`src/rtl/nibble_serializer_pkg.sv`:
```
// rtl/nibble_serializer_pkg.sv - shared types and constants for the nibble serializer (SERIALIZER_PARITY_EN adds the parity beat)
package serializer_pkg;

  typedef enum logic [1:0] {
    IDLE   = 2'd0,
    SHIFT  = 2'd1,
    PARITY = 2'd2
  } state_t;

  localparam int WORD_W = 4;
  localparam int SEL_W  = 2;

`ifdef SERIALIZER_PARITY_EN
  localparam int BEATS_PER_WORD = WORD_W + 1;
`else
  localparam int BEATS_PER_WORD = WORD_W;
`endif

  function automatic logic even_parity(input logic [WORD_W-1:0] w);
    return ^w;
  endfunction

endpackage

```
`src/rtl/nibble_serializer_if.sv`:
```
// rtl/nibble_serializer_if.sv - word-in / bit-out handshake bundle for nibble_serializer
interface nibble_serializer_if;
  import serializer_pkg::*;

  logic [WORD_W-1:0] in_data;
  logic              in_valid;
  logic              in_ready;
  logic              out_bit;
  logic              out_valid;
  logic              out_ready;
  logic              out_last;
  logic              busy;

  // master: the environment supplying words and consuming bits
  modport master (
    output in_data, in_valid, out_ready,
    input  in_ready, out_bit, out_valid, out_last, busy
  );

  // slave: the serializer itself
  modport slave (
    input  in_data, in_valid, out_ready,
    output in_ready, out_bit, out_valid, out_last, busy
  );

endinterface

```
`src/rtl/nibble_serializer_mux4.sv`:
```
// rtl/nibble_serializer_mux4.sv - 4:1 bit mux picking one bit of the held word
module mux4
  import serializer_pkg::*;
(
  input  logic [WORD_W-1:0] in,
  input  logic [SEL_W-1:0]  select,
  output logic              out
);

  assign out = in[select];

endmodule

```
`src/rtl/nibble_serializer.sv`:
```
// rtl/nibble_serializer.sv - 4-bit parallel to 1-bit serial stage driving mux4
// Optional SERIALIZER_PARITY_EN appends an even-parity beat and moves out_last onto it.
module nibble_serializer
  import serializer_pkg::*;
#(
  parameter int LSB_FIRST = 1
) (
  input  logic                clk,
  input  logic                rst,
  nibble_serializer_if.slave  bus
);

  state_t             state, state_nx;
  logic [SEL_W-1:0]   idx, idx_nx;
  logic [SEL_W-1:0]   sel, sel_nx;
  logic [WORD_W-1:0]  word, word_nx;
  logic               mux_bit;
  logic               out_valid_c;
  logic               out_last_c;
  logic               beat_fire;
  logic               in_ready_c;
  logic               accept;

  function automatic logic [SEL_W-1:0] sel_of(input logic [SEL_W-1:0] i);
    return (LSB_FIRST != 0) ? i : (2'd3 - i);
  endfunction

  mux4 u_mux (
    .in     (word),
    .select (sel),
    .out    (mux_bit)
  );

  always_comb begin
    out_valid_c = (state != IDLE);
`ifdef SERIALIZER_PARITY_EN
    out_last_c  = (state == PARITY);
`else
    out_last_c  = (state == SHIFT) && (idx == 2'd3);
`endif
    beat_fire   = out_valid_c && bus.out_ready;
    // Accepting on the last beat's handshake keeps back-to-back words bubble-free.
    in_ready_c  = (state == IDLE) || (out_last_c && beat_fire);
    accept      = bus.in_valid && in_ready_c;
  end

  always_comb begin
    state_nx = state;
    idx_nx   = idx;
    sel_nx   = sel;
    word_nx  = word;
    case (state)
      IDLE: begin
        if (accept) begin
          state_nx = SHIFT;
          idx_nx   = '0;
          sel_nx   = sel_of('0);
          word_nx  = bus.in_data;
        end
      end
      SHIFT: begin
        if (beat_fire) begin
          if (idx == 2'd3) begin
`ifdef SERIALIZER_PARITY_EN
            state_nx = PARITY;
`else
            if (accept) begin
              state_nx = SHIFT;
              idx_nx   = '0;
              sel_nx   = sel_of('0);
              word_nx  = bus.in_data;
            end else begin
              state_nx = IDLE;
            end
`endif
          end else begin
            idx_nx = idx + 2'd1;
            sel_nx = sel_of(idx + 2'd1);
          end
        end
      end
      PARITY: begin
        if (beat_fire) begin
          if (accept) begin
            state_nx = SHIFT;
            idx_nx   = '0;
            sel_nx   = sel_of('0);
            word_nx  = bus.in_data;
          end else begin
            state_nx = IDLE;
          end
        end
      end
      default: state_nx = IDLE;
    endcase
  end

  always_ff @(posedge clk) begin
    if (rst) begin
      state <= IDLE;
      idx   <= '0;
      sel   <= '0;
      word  <= '0;
    end else begin
      state <= state_nx;
      idx   <= idx_nx;
      sel   <= sel_nx;
      word  <= word_nx;
    end
  end

  assign bus.in_ready  = in_ready_c;
  assign bus.out_valid = out_valid_c;
  assign bus.out_last  = out_last_c;
  assign bus.busy      = (state != IDLE);
`ifdef SERIALIZER_PARITY_EN
  assign bus.out_bit   = (state == PARITY) ? even_parity(word) : mux_bit;
`else
  assign bus.out_bit   = mux_bit;
`endif

endmodule

```
`src/flat_wrapper.sv`:
```
// flat-port wrapper written by rule: the top's interface ports become plain ports
module nibble_serializer_flat import serializer_pkg::*;
#(
  parameter int LSB_FIRST = 1
)
  (clk, rst, bus_in_data, bus_in_valid, bus_out_ready, bus_in_ready, bus_out_bit, bus_out_valid, bus_out_last, bus_busy);
  nibble_serializer_if bus_i ();
  input  logic clk;
  input  logic rst;
  input wire logic [$bits(bus_i.in_data)-1:0] bus_in_data;
  input wire logic [$bits(bus_i.in_valid)-1:0] bus_in_valid;
  input wire logic [$bits(bus_i.out_ready)-1:0] bus_out_ready;
  output wire logic [$bits(bus_i.in_ready)-1:0] bus_in_ready;
  output wire logic [$bits(bus_i.out_bit)-1:0] bus_out_bit;
  output wire logic [$bits(bus_i.out_valid)-1:0] bus_out_valid;
  output wire logic [$bits(bus_i.out_last)-1:0] bus_out_last;
  output wire logic [$bits(bus_i.busy)-1:0] bus_busy;
  assign bus_i.in_data = bus_in_data;
  assign bus_i.in_valid = bus_in_valid;
  assign bus_i.out_ready = bus_out_ready;
  assign bus_in_ready = bus_i.in_ready;
  assign bus_out_bit = bus_i.out_bit;
  assign bus_out_valid = bus_i.out_valid;
  assign bus_out_last = bus_i.out_last;
  assign bus_busy = bus_i.busy;
  nibble_serializer #(.LSB_FIRST(LSB_FIRST)) u_core (.clk(clk), .rst(rst), .bus(bus_i));
endmodule
```
`config.mk`:
```
export PLATFORM = asap7
export DESIGN_NAME = nibble_serializer_flat
export DESIGN_NICKNAME = d
export VERILOG_FILES = /design/src/rtl/nibble_serializer_pkg.sv /design/src/rtl/nibble_serializer_if.sv /design/src/rtl/nibble_serializer_mux4.sv /design/src/rtl/nibble_serializer.sv /design/src/flat_wrapper.sv
export SDC_FILE = /design/constraint.sdc
export NUM_CORES = 1
export LEC_CHECK = 0
export BUFFER_PORTS_ARGS = -buffer_cell BUFx4_ASAP7_75t_R
export CELL_PAD_IN_SITES_DETAIL_PLACEMENT = 0
export CELL_PAD_IN_SITES_GLOBAL_PLACEMENT = 1
export CORE_MARGIN = 3
export CORE_UTILIZATION = 44
export CORNER = TC
export DETAILED_ROUTE_END_ITERATION = 10
export PLACE_DENSITY_LB_ADDON = 0.1
export SLEW_MARGIN = 20
export SYNTH_ARGS = -nofsm -noshare
export SYNTH_HDL_FRONTEND = slang
export SYNTH_SLANG_ARGS = --single-unit
export TNS_END_PERCENT = 50
```
`constraint.sdc`:
```
# times in ps, capacitances in fF
create_clock -name clk -period 340 [get_ports clk]
set_input_delay 17 -clock clk [delete_from_list [all_inputs] [get_ports clk]]
set_output_delay 17 -clock clk [all_outputs]
set_load 2 [all_outputs]
```
==> metrics.yaml, run 1 <==
yosys:
  avgSynthCellArea_um2: 0.134
  synthArstFlopShare_pct: 0
  syn_area_um2: 8.02
  synth_seq_cells: 9
  synth-main-ff-cell: "DFFHQNx1"
  synth_top_cell_by_area: "DFFHQNx1"
  yosysWarnings: 1
  yosysMostFrequentCell: "DFFHQNx1"
  synth_cell_types: 25
  syn_nets: 68
  synth.area.top_cells: "DFFHQNx1 (33%), AOI221x1 (10%), OA211x2 (5.8%)"
  syn_inst: 60
  synth_top_area_share_pct: 32.7
  seq_area_frac_synth_pct: 32.7
  synth_common_cells: "DFFHQNx1 (9), INVx1 (8), NOR2x1 (5)"
critical_path:
  path_max_fanout: 7
  ff2ff_setup_slack_ps: 151
  r2r-end: "u_core.sel[1]"
  worstPathCellList: "NOR2x2 -> AO21x1 -> BUFx4"
  worst_setup_path_start_kind: "flop"
  critPathTopFamily: "flip-flops"
  cp_slowest_stage_delay_ps: 79
  cp-end-kind: "output port"
  worstSetupPathType: "reg -> out"
  path_buf_inv: 1
  crit_required_ps: 323
  crit_path_top_delay_cell: "DFFHQNx1"
  r2r_cells: 3
  arrival_ps: 222
  r2r_start: "u_core.idx[0]"
power:
  internal-power_mw: 0.0531
  pwr-share-seq_pct: 49.1
  p_switching_mw: 0.0208
  sw_frac_of_total_pct: 28.1
  ir_drop_uv: 2740
  power.leakage_nw: 8.00
  clockPowerShare_pct: 31.3
  finalPower_mw: 0.0739
  combPwrFrac_pct: 19.6
  p_per_area_mw_per_mm2: 7460
routing:
  drtPass1Iterations: 2
  wire_per_inst_um: 1.53
  drt_iter0_drc: 25
  remaining_drc_errors: 0
  drt_wl_total_um: 153
  ant_nets: 0
  via_count: 544
  viasPerCell: 5.44
floorplanning:
  die_w_um: 10.3
  io_pins: 13
  num_rows: 14
  die_y_um: 10.3
  initial_utilization_pct: 50.4
  fp.dieArea_um2: 105
  core_area_um2: 15.9
grt:
  grt_pass1_vias: 540
  grtUsageTotal_pct: 1.96
  grt_pass1_wl_um: 260
  grtUsagem2_pct: 3.91
  grt_max_degree: 10
  m3_usage_pct: 3.05
  top_usage_layer: "M2"
  gr-total-overflow: 0
  use_m4_pct: 1.15
cts:
  insertion_delay_ps: 39
  cts_max_path_buffers: 2
  cts_sinks: 9
  cts_tree: "built"
  h-tree-depth: 1
  clkTransAtPathRegs_ps: 19
  cts_root_buf: "BUFx2"
  cts-resized-gates: 0
  numCtsBuffers: 3
final_layout:
  area_delta_synth_final_pct: 23.5
  post-route-util_pct: 62.2
  multiInputGateArea_um2: 4.39
  final_cell_count_no_fill: 100
  diodes: 0
  fill_cells: 83
  stdcell_area_um2: 9.90
  layout-drive-gt1-share_pct: 47.2
  seqCellArea_um2: 2.62
  final_nets: 81
placed_design:
  routabilityCongestion: 0.482
  post-place-ws_ps: 144
  dpl_cell_area_um2: 9.54
  dp_cells: 95
  dp_hpwl_um: 129
  io_buffer_count: 12
timing:
  setup_ws_ps: 101
  relSlewSlack_pct: 72.7
  rsz0062_at_grt: "no"
  worstMarginPinSlew_ps: 87.3
  fmax_mhz: 4180
  hold_violations: 0
  skew_ps: 2.10
  setup-violations-final: 0
  final.setup.tns_ps: 0
  finalCriticalPeriod_ps: 239
  report.final.slew_viol_count: 0
  fin_hold_ws_ps: 11.6
  finalCritPeriodShare_pct: 70.4
run:
  cap_violations: 0
hold_path:
  min_to: "u_core.word[2]"
  worstHoldPathType: "in -> reg"
  hold_depth: 3
  hp-start: "bus_in_data[2]"
status:
  status: "finished clean"
## cells in the final DEF (no fill, tap or decap), drive strengths merged, types with 2 or more instances in the layout
| cell type | n |
|---|---|
| AND4 | 2 |
| AO21 | 2 |
| AOI21 | 3 |
| AOI221 | 4 |
| BUF | 17 |
| DFFHQN | 9 |
| INV | 10 |
| NAND2 | 2 |
| NOR2 | 6 |
| OA21 | 2 |
| OA211 | 4 |
| OR2 | 4 |
## state kept, by name, indices dropped and copies added, names as in the netlist
signal and count:
u_core.idx 2, u_core.sel 2, u_core.state 1, u_core.word 4
## metal layers
layer	up-vias	wire length, um
M1	229	-
M2	274	57
M3	28	62
M4	13	19
M5	0	14
M6	0	0
M7	-	0
## tightest hold or removal path, stage by stage
cell      delay [ps]
BUFx4             22
NOR2x1            11
AOI221x1          14
## worst max path at each step
stage / from / to / cells past startpoint
final: u_core.idx[0] / bus_in_ready / 3
after global routing: u_core.idx[0] / bus_in_ready / 3
after CTS: u_core.idx[0] / bus_in_ready / 3
after detailed placement: u_core.idx[0] / bus_in_ready / 3
after global placement: u_core.idx[0] / bus_in_ready / 3
after floorplan: u_core.idx[0] / u_core.sel[1] / 3
## kinds of logic after synthesis
family	share of synthesized area, %
compound gates	34.0
buf+inv	12.5
simple gates	20.7
flops	32.7
## cell type report
type,count,area share (%)
multi-input cells,36,44.3
flip-flops and latches,9,26.5
repair buffers,13,13.1
well taps,28,8.25
inverters,10,4.86
clock buffers,4,2.95
## what timing repair did
action,in CTS,in global routing
setup buffers,0,0
hold buffers,1,0
hold endpoints to repair,1,0
## power groups by stage
stage	clock network (mW)	logic (mW)	registers, mW
6_report	0.0231	0.0145	0.0363
5_1_grt	0.0245	0.0154	0.0364
4_1_cts	0.0234	0.0148	0.0363
3_5_place_dp	0	0.0145	0.0374
3_3_place_gp	0	0.0146	0.0373
2_1_floorplan	0	0.0117	0.0364
Power figures use the tool's default switching activity.
==> inputs of run 2 (changes only) <==
--- a/config.mk
+++ b/config.mk
@@ -9,7 +9,7 @@
 export CELL_PAD_IN_SITES_DETAIL_PLACEMENT = 0
 export CELL_PAD_IN_SITES_GLOBAL_PLACEMENT = 1
 export CORE_MARGIN = 3
-export CORE_UTILIZATION = 44
+export CORE_UTILIZATION = 41
 export CORNER = TC
 export DETAILED_ROUTE_END_ITERATION = 10
 export PLACE_DENSITY_LB_ADDON = 0.1
==> constraint.sdc (replaced) <==
# times in ps, capacitances in fF
create_clock -name clk -period 226 [get_ports clk]
set_input_delay 11.3 -clock clk [delete_from_list [all_inputs] [get_ports clk]]
set_output_delay 11.3 -clock clk [all_outputs]
set_load 2 [all_outputs]
==> metrics.yaml, run 2 (same netlist as run 1, synthesis figures left out) <==
floorplanning:
  die_y_um: 10.4  # +1.5%
  io_pins: 13  # unchanged
  core_area_um2: 17.7  # +11%
  die_w_um: 10.4  # +1.5%
  num_rows: 15  # +1
  fp.dieArea_um2: 109  # +3.0%
  initial_utilization_pct: 45.3  # -5.1 points
timing:
  finalCritPeriodShare_pct: 95.4
  rsz0062_at_grt: "no"
  final.setup.tns_ps: 0  # unchanged
  hold_violations: 0  # unchanged
  skew_ps: 2.71  # +0.605 ps
  finalCriticalPeriod_ps: 216
  relSlewSlack_pct: 82.7  # +10 points
  setup_ws_ps: 10.4  # -90.2 ps
  report.final.slew_viol_count: 0  # unchanged
  worstMarginPinSlew_ps: 55.4  # -31.9 ps
  fin_hold_ws_ps: 3.18  # -8.39 ps
  setup-violations-final: 0  # unchanged
  fmax_mhz: 4640
final_layout:
  fill_cells: 97  # +17%
  largest_register_ffs: 4  # unchanged
  largestRegisters: "u_core.word: 4 flops, u_core.idx: 2 flops, u_core.sel: 2 flops"
  layout_commonest_cell: "BUFx4"
  final_nets: 81  # unchanged
  top_register: "u_core.word"
  layout-drive-gt1-share_pct: 52.8  # +5.6 points
  area_delta_synth_final_pct: 24.9
  most-common-layout-cells: "BUFx4 (12), INVx1 (8), DFFHQNx1 (6)"
  stdcell_area_um2: 10.0  # +1.2%
  diodes: 0  # unchanged
power:
  power.leakage_nw: 8.19  # +2.3%
  pwr-share-seq_pct: 49.0  # about the same
  p_switching_mw: 0.0315  # +51%
  combPwrFrac_pct: 19.8  # +0.2 points
  internal-power_mw: 0.0802  # +51%
  ir_drop_uv: 2800  # +2.1%
  sw_frac_of_total_pct: 28.2  # +0.054 points
  clockPowerShare_pct: 31.2  # about the same
  p_per_area_mw_per_mm2: 11100  # +49%
critical_path:
  arrival_ps: 204  # -18 ps
  crit_path_top_delay_cell: "DFFHQNx2"
  r2r-end: "u_core.sel[1]"
  worstPathCellList: "NOR2x2 -> AO21x2 -> BUFx4"
  cp_slowest_stage_delay_ps: 75  # -5 ps
  path_max_fanout: 7  # unchanged
  worstSetupPathType: "reg -> out"
  r2r_start: "u_core.state[0]"
  crit_required_ps: 215  # -108 ps
  ff2ff_setup_slack_ps: 45  # -105 ps
  cp-end-kind: "output port"
  worst_setup_path_start_kind: "flop"
  r2r_cells: 2  # -1
grt:
  grtUsageTotal_pct: 1.88  # -0.085 points
  grt_max_degree: 10  # unchanged
  grt_pass1_wl_um: 253  # -2.7%
  gr-total-overflow: 0  # unchanged
  grt_pass1_vias: 535  # -0.93%
placed_design:
  dp_hpwl_um: 130  # +0.70%
  routabilityCongestion: 0.474  # -1.7%
  post-place-ws_ps: 35.1  # -109 ps
  io_buffer_count: 12  # unchanged
  dpl_cell_area_um2: 9.59  # +0.61%
routing:
  ant_nets: 0  # unchanged
  m4WireLength_um: 23  # +21%
  remaining_drc_errors: 0  # unchanged
  drtPass1Iterations: 2  # unchanged
  drt_iter0_drc: 17  # -32%
  m3_length_um: 65  # +4.8%
  viasPerCell: 5.43  # -0.16%
  drt_wl_total_um: 153  # unchanged
  wire_per_inst_um: 1.50  # -2.0%
  m2Wirelength_um: 52  # -8.8%
  via_count: 554  # +1.8%
cts:
  cts_root_buf: "BUFx2"
  cts_sinks: 9  # unchanged
  h-tree-depth: 1  # unchanged
  insertion_delay_ps: 39  # about the same
  clkTransAtPathRegs_ps: 19  # about the same
  cts_tree: "built"
  cts_max_path_buffers: 2  # unchanged
  numCtsBuffers: 3  # unchanged
run:
  cap_violations: 0  # unchanged
hold_path:
  worstHoldPathType: "in -> reg"
  hold_depth: 3  # unchanged
  hp-start: "rst"
  min_to: "u_core.state[0]"
status:
  status: "finished clean"
==> run 2: changes by cell type in the layout (fill, tap and decap cells not counted) <==
| cell | change |
|---|---|
| DFFHQNx1 | -3 |
| AO21x2 | +1 |
| DFFHQNx2 | +3 |
| AO21x1 | -1 |
==> run 2: critical path, delay by kind of cell (launching register included) <==
family          cells  cell delay [ps]
simple gates        1               19
buf+inv             1               33
flops               1               75
compound gates      1               36
==> run 2: cell type report <==
type	instances	area, um^2	share of cell area, %
well taps	30	0.875	8.73
inverters	10	0.481	4.80
flip-flops and latches	9	2.67	26.6
multi-input cells	36	4.40	44.0
clock buffers	4	0.292	2.91
repair buffers	13	1.30	13.0
==> run 2: power by group through the flow <==
stage | Sequential (mW) | Clock [mW] | Combinational (mW)
floorplan | 0.0547 | 0 | 0.0175
global placement | 0.0561 | 0 | 0.0222
detailed placement | 0.0561 | 0 | 0.0221
CTS | 0.0547 | 0.0350 | 0.0225
global route | 0.0549 | 0.0370 | 0.0234
finish | 0.0547 | 0.0348 | 0.0221
==> run 2: layer usage <==
| layer | share of wire [%] | GRT usage (%) | vias up |
|---|---|---|---|
| M1 | - | - | 229 |
| M2 | 34 | 3.60 | 276 |
| M3 | 42 | 2.76 | 38 |
| M4 | 15 | 1.94 | 11 |
| M5 | 7.2 | 1.14 | 0 |
| M6 | 0 | 0 | 0 |
| M7 | 0 | 0 | - |
==> run 2: repair_timing <==
action / CTS / global route
gates resized for setup: 4 / 0
setup buffers: 0 / 0
hold endpoints to repair: 5 / 0
hold buffers: 1 / 0
endpoints found under the setup margin: 1 / 0
==> run 2: worst max-delay path by stage <==
| stage | startpoint | endpoint | slack (ps) | depth (start not counted) |
|---|---|---|---|---|
| finish | u_core.idx[0] | bus_in_ready | 10 | 3 |
| global route | u_core.idx[0] | bus_in_ready | 5 | 3 |
| CTS | u_core.idx[0] | bus_in_ready | 11 | 3 |
| detailed placement | u_core.idx[0] | u_core.sel[1] | 35 | 3 |
| global placement | u_core.idx[0] | u_core.sel[1] | 35 | 3 |
| floorplan | u_core.idx[0] | u_core.sel[1] | 44 | 3 |
==> run 2: stage by stage <==
step | util [%] | cells | total power [mW]
after floorplan | - | 60 | 0.0722
after global placement | 54.2 | 97 | 0.0783
after detailed placement | 54.2 | 97 | 0.0782
after CTS | 56.5 | 102 | 0.112
after global routing | 56.5 | 102 | 0.115
final | 56.5 | 102 | 0.112
==> inputs of run 3 (changes only) <==
--- a/config.mk
+++ b/config.mk
@@ -9,8 +9,10 @@
 export CELL_PAD_IN_SITES_DETAIL_PLACEMENT = 0
 export CELL_PAD_IN_SITES_GLOBAL_PLACEMENT = 1
 export CORE_MARGIN = 3
-export CORE_UTILIZATION = 41
+export CORE_UTILIZATION = 43
 export CORNER = TC
+export CTS_BUF_LIST = BUFx8_ASAP7_75t_R
+export CTS_CLUSTER_SIZE = 14
 export DETAILED_ROUTE_END_ITERATION = 10
 export PLACE_DENSITY_LB_ADDON = 0.1
 export SLEW_MARGIN = 20
==> metrics.yaml, run 3 (same netlist as run 1, synthesis figures left out) <==
routing:
  drtPass1Iterations: 2  # unchanged
  drt_wl_total_um: 158  # +3.3%
  m4WireLength_um: 23  # unchanged
  via_count: 557  # +0.54%
  remaining_drc_errors: 0  # unchanged
  wire_per_inst_um: 1.55  # +3.3%
  drt_iter0_drc: 19  # +2
  ant_nets: 0  # unchanged
  m2Wirelength_um: 58  # +12%
  m3_length_um: 70  # +7.7%
  viasPerCell: 5.46  # +0.54%
grt:
  gr-total-overflow: 0  # unchanged
  grt_pass1_wl_um: 254  # +0.40%
  grt_pass1_vias: 539  # +0.75%
  grtUsageTotal_pct: 1.94  # +0.062 points
  grt_max_degree: 10  # unchanged
critical_path:
  crit_required_ps: 215  # about the same
  worst_setup_path_start_kind: "flop"
  cp-end-kind: "output port"
  cp_slowest_stage_delay_ps: 72  # -3 ps
  path_max_fanout: 7  # unchanged
  worstPathCellList: "NOR2x2 -> AO21x2 -> BUFx4"
  path_buf_inv: 1  # unchanged
  worstSetupPathType: "reg -> out"
  critPathTopFamily: "flip-flops"
  arrival_ps: 204  # about the same
  crit_path_top_delay_cell: "DFFHQNx2"
floorplanning:
  die_w_um: 10.3  # -1.0%
  num_rows: 15  # unchanged
  fp.dieArea_um2: 106  # -2.0%
  die_y_um: 10.3  # -1.0%
  initial_utilization_pct: 46.4  # +1.1 points
  core_area_um2: 17.3  # -2.5%
  io_pins: 13  # unchanged
cts:
  clkTransAtPathRegs_ps: 11  # -8 ps
  cts_sinks: 9  # unchanged
  post-cts-setup-buffer-count: 0  # unchanged
  cts_root_buf: "BUFx8"
  cts_tree: "built"
  numCtsBuffers: 3  # unchanged
  insertion_delay_ps: 42  # +3 ps
  h-tree-depth: 1  # unchanged
  cts_max_path_buffers: 2  # unchanged
placed_design:
  dpl_cell_area_um2: 9.59  # unchanged
  routabilityCongestion: 0.483  # +2.0%
  post-place-ws_ps: 35.3  # +0.218 ps
  io_buffer_count: 12  # unchanged
  dp_cells: 97  # unchanged
  dp_hpwl_um: 129  # -0.77%
final_layout:
  final_cell_count_no_fill: 102  # unchanged
  final_nets: 81  # unchanged
  layout-drive-gt1-share_pct: 51.4  # -1.4 points
  largest_register_ffs: 4  # unchanged
  largestRegisters: "u_core.word: 4 flops, u_core.idx: 2 flops, u_core.sel: 2 flops"
  fill_cells: 96  # -1.0%
  post-route-util_pct: 59.6  # +3.0 points
  stdcell_area_um2: 10.3  # +2.8%
  most-common-layout-cells: "BUFx4 (12), INVx1 (9), DFFHQNx1 (6)"
  top_register: "u_core.word"
  diodes: 0  # unchanged
  area_delta_synth_final_pct: 28.4
  layout_commonest_cell: "BUFx4"
run:
  cap_violations: 0  # unchanged
power:
  finalPower_mw: 0.142  # +27%
  power.leakage_nw: 8.66  # +5.7%
  ir_drop_uv: 4000  # +43%
  p_per_area_mw_per_mm2: 13800  # +24%
status:
  status: "finished clean"
timing:
  rsz0062_at_grt: "no"
  final.setup.tns_ps: 0  # unchanged
  finalCriticalPeriod_ps: 216  # +0.119 ps
  hold_violations: 0  # unchanged
  fmax_mhz: 4640  # about the same
  skew_ps: 0.870  # -1.84 ps
  report.final.slew_viol_count: 0  # unchanged
  setup-violations-final: 0  # unchanged
  setup_ws_ps: 10.3  # -0.119 ps
  worstMarginPinSlew_ps: 54.4  # -0.949 ps
  fin_hold_ws_ps: 4.69  # +1.51 ps
  finalCritPeriodShare_pct: 95.5  # about the same
  relSlewSlack_pct: 83.0  # +0.30 points
hold_path:
  worstHoldPathType: "in -> reg"
==> run 3: cell types whose count changed in the layout (fill, tap and decap cells not counted), sizes merged <==
| cell | change |
|---|---|
| BUF | -1 |
| INV | +1 |
==> run 3: cell type report <==
class                      count  area [um^2]  area share (%)
clock buffer                   3        0.525            5.10
clock inverter                 1       0.0437           0.425
inverter                      10        0.481            4.67
multi-input combinational     36         4.40            42.8
sequential                     9         2.67            25.9
tap                           30        0.875            8.50
timing repair buffer          13         1.30            12.6
==> run 3: worst paths after layout <==
kind	start	end	slack, ps	cells after the start
max reg2reg	u_core.idx[0]	u_core.sel[1]	50	3
max	u_core.idx[0]	bus_in_ready	10	3
min reg2reg	u_core.word[3]	u_core.word[3]	63	1
min	bus_in_data[3]	u_core.word[3]	5	3
==> run 3: per-layer routing <==
| metal | share of wire (%) | GRT usage [%] | vias up |
|---|---|---|---|
| M7 | 0 | 0 | - |
| M6 | 0 | 0 | 0 |
| M5 | 3.8 | 0.857 | 0 |
| M4 | 15 | 1.96 | 10 |
| M3 | 44 | 3.23 | 32 |
| M2 | 37 | 3.57 | 286 |
| M1 | - | - | 229 |
==> run 3: timing repair <==
| item | in CTS | in global routing |
|---|---|---|
| resized for setup | 4 | 0 |
| hold endpoints to repair | 5 | 0 |
| hold buffers | 1 | 0 |
| setup endpoints to repair | 1 | 0 |
==> run 3: worst min-delay path, stage by stage <==
cell and delay [ps]:
BUFx4 22, NOR2x1 11, AOI221x1 14
==> run 3: power breakdown <==
group	leakage [nW]	internal [mW]	switching (mW)
Sequential	2.18	0.0514	0.00388
Combinational	5.74	0.0114	0.0106
Clock	0.742	0.0456	0.0191
Total	8.66	0.108	0.0336
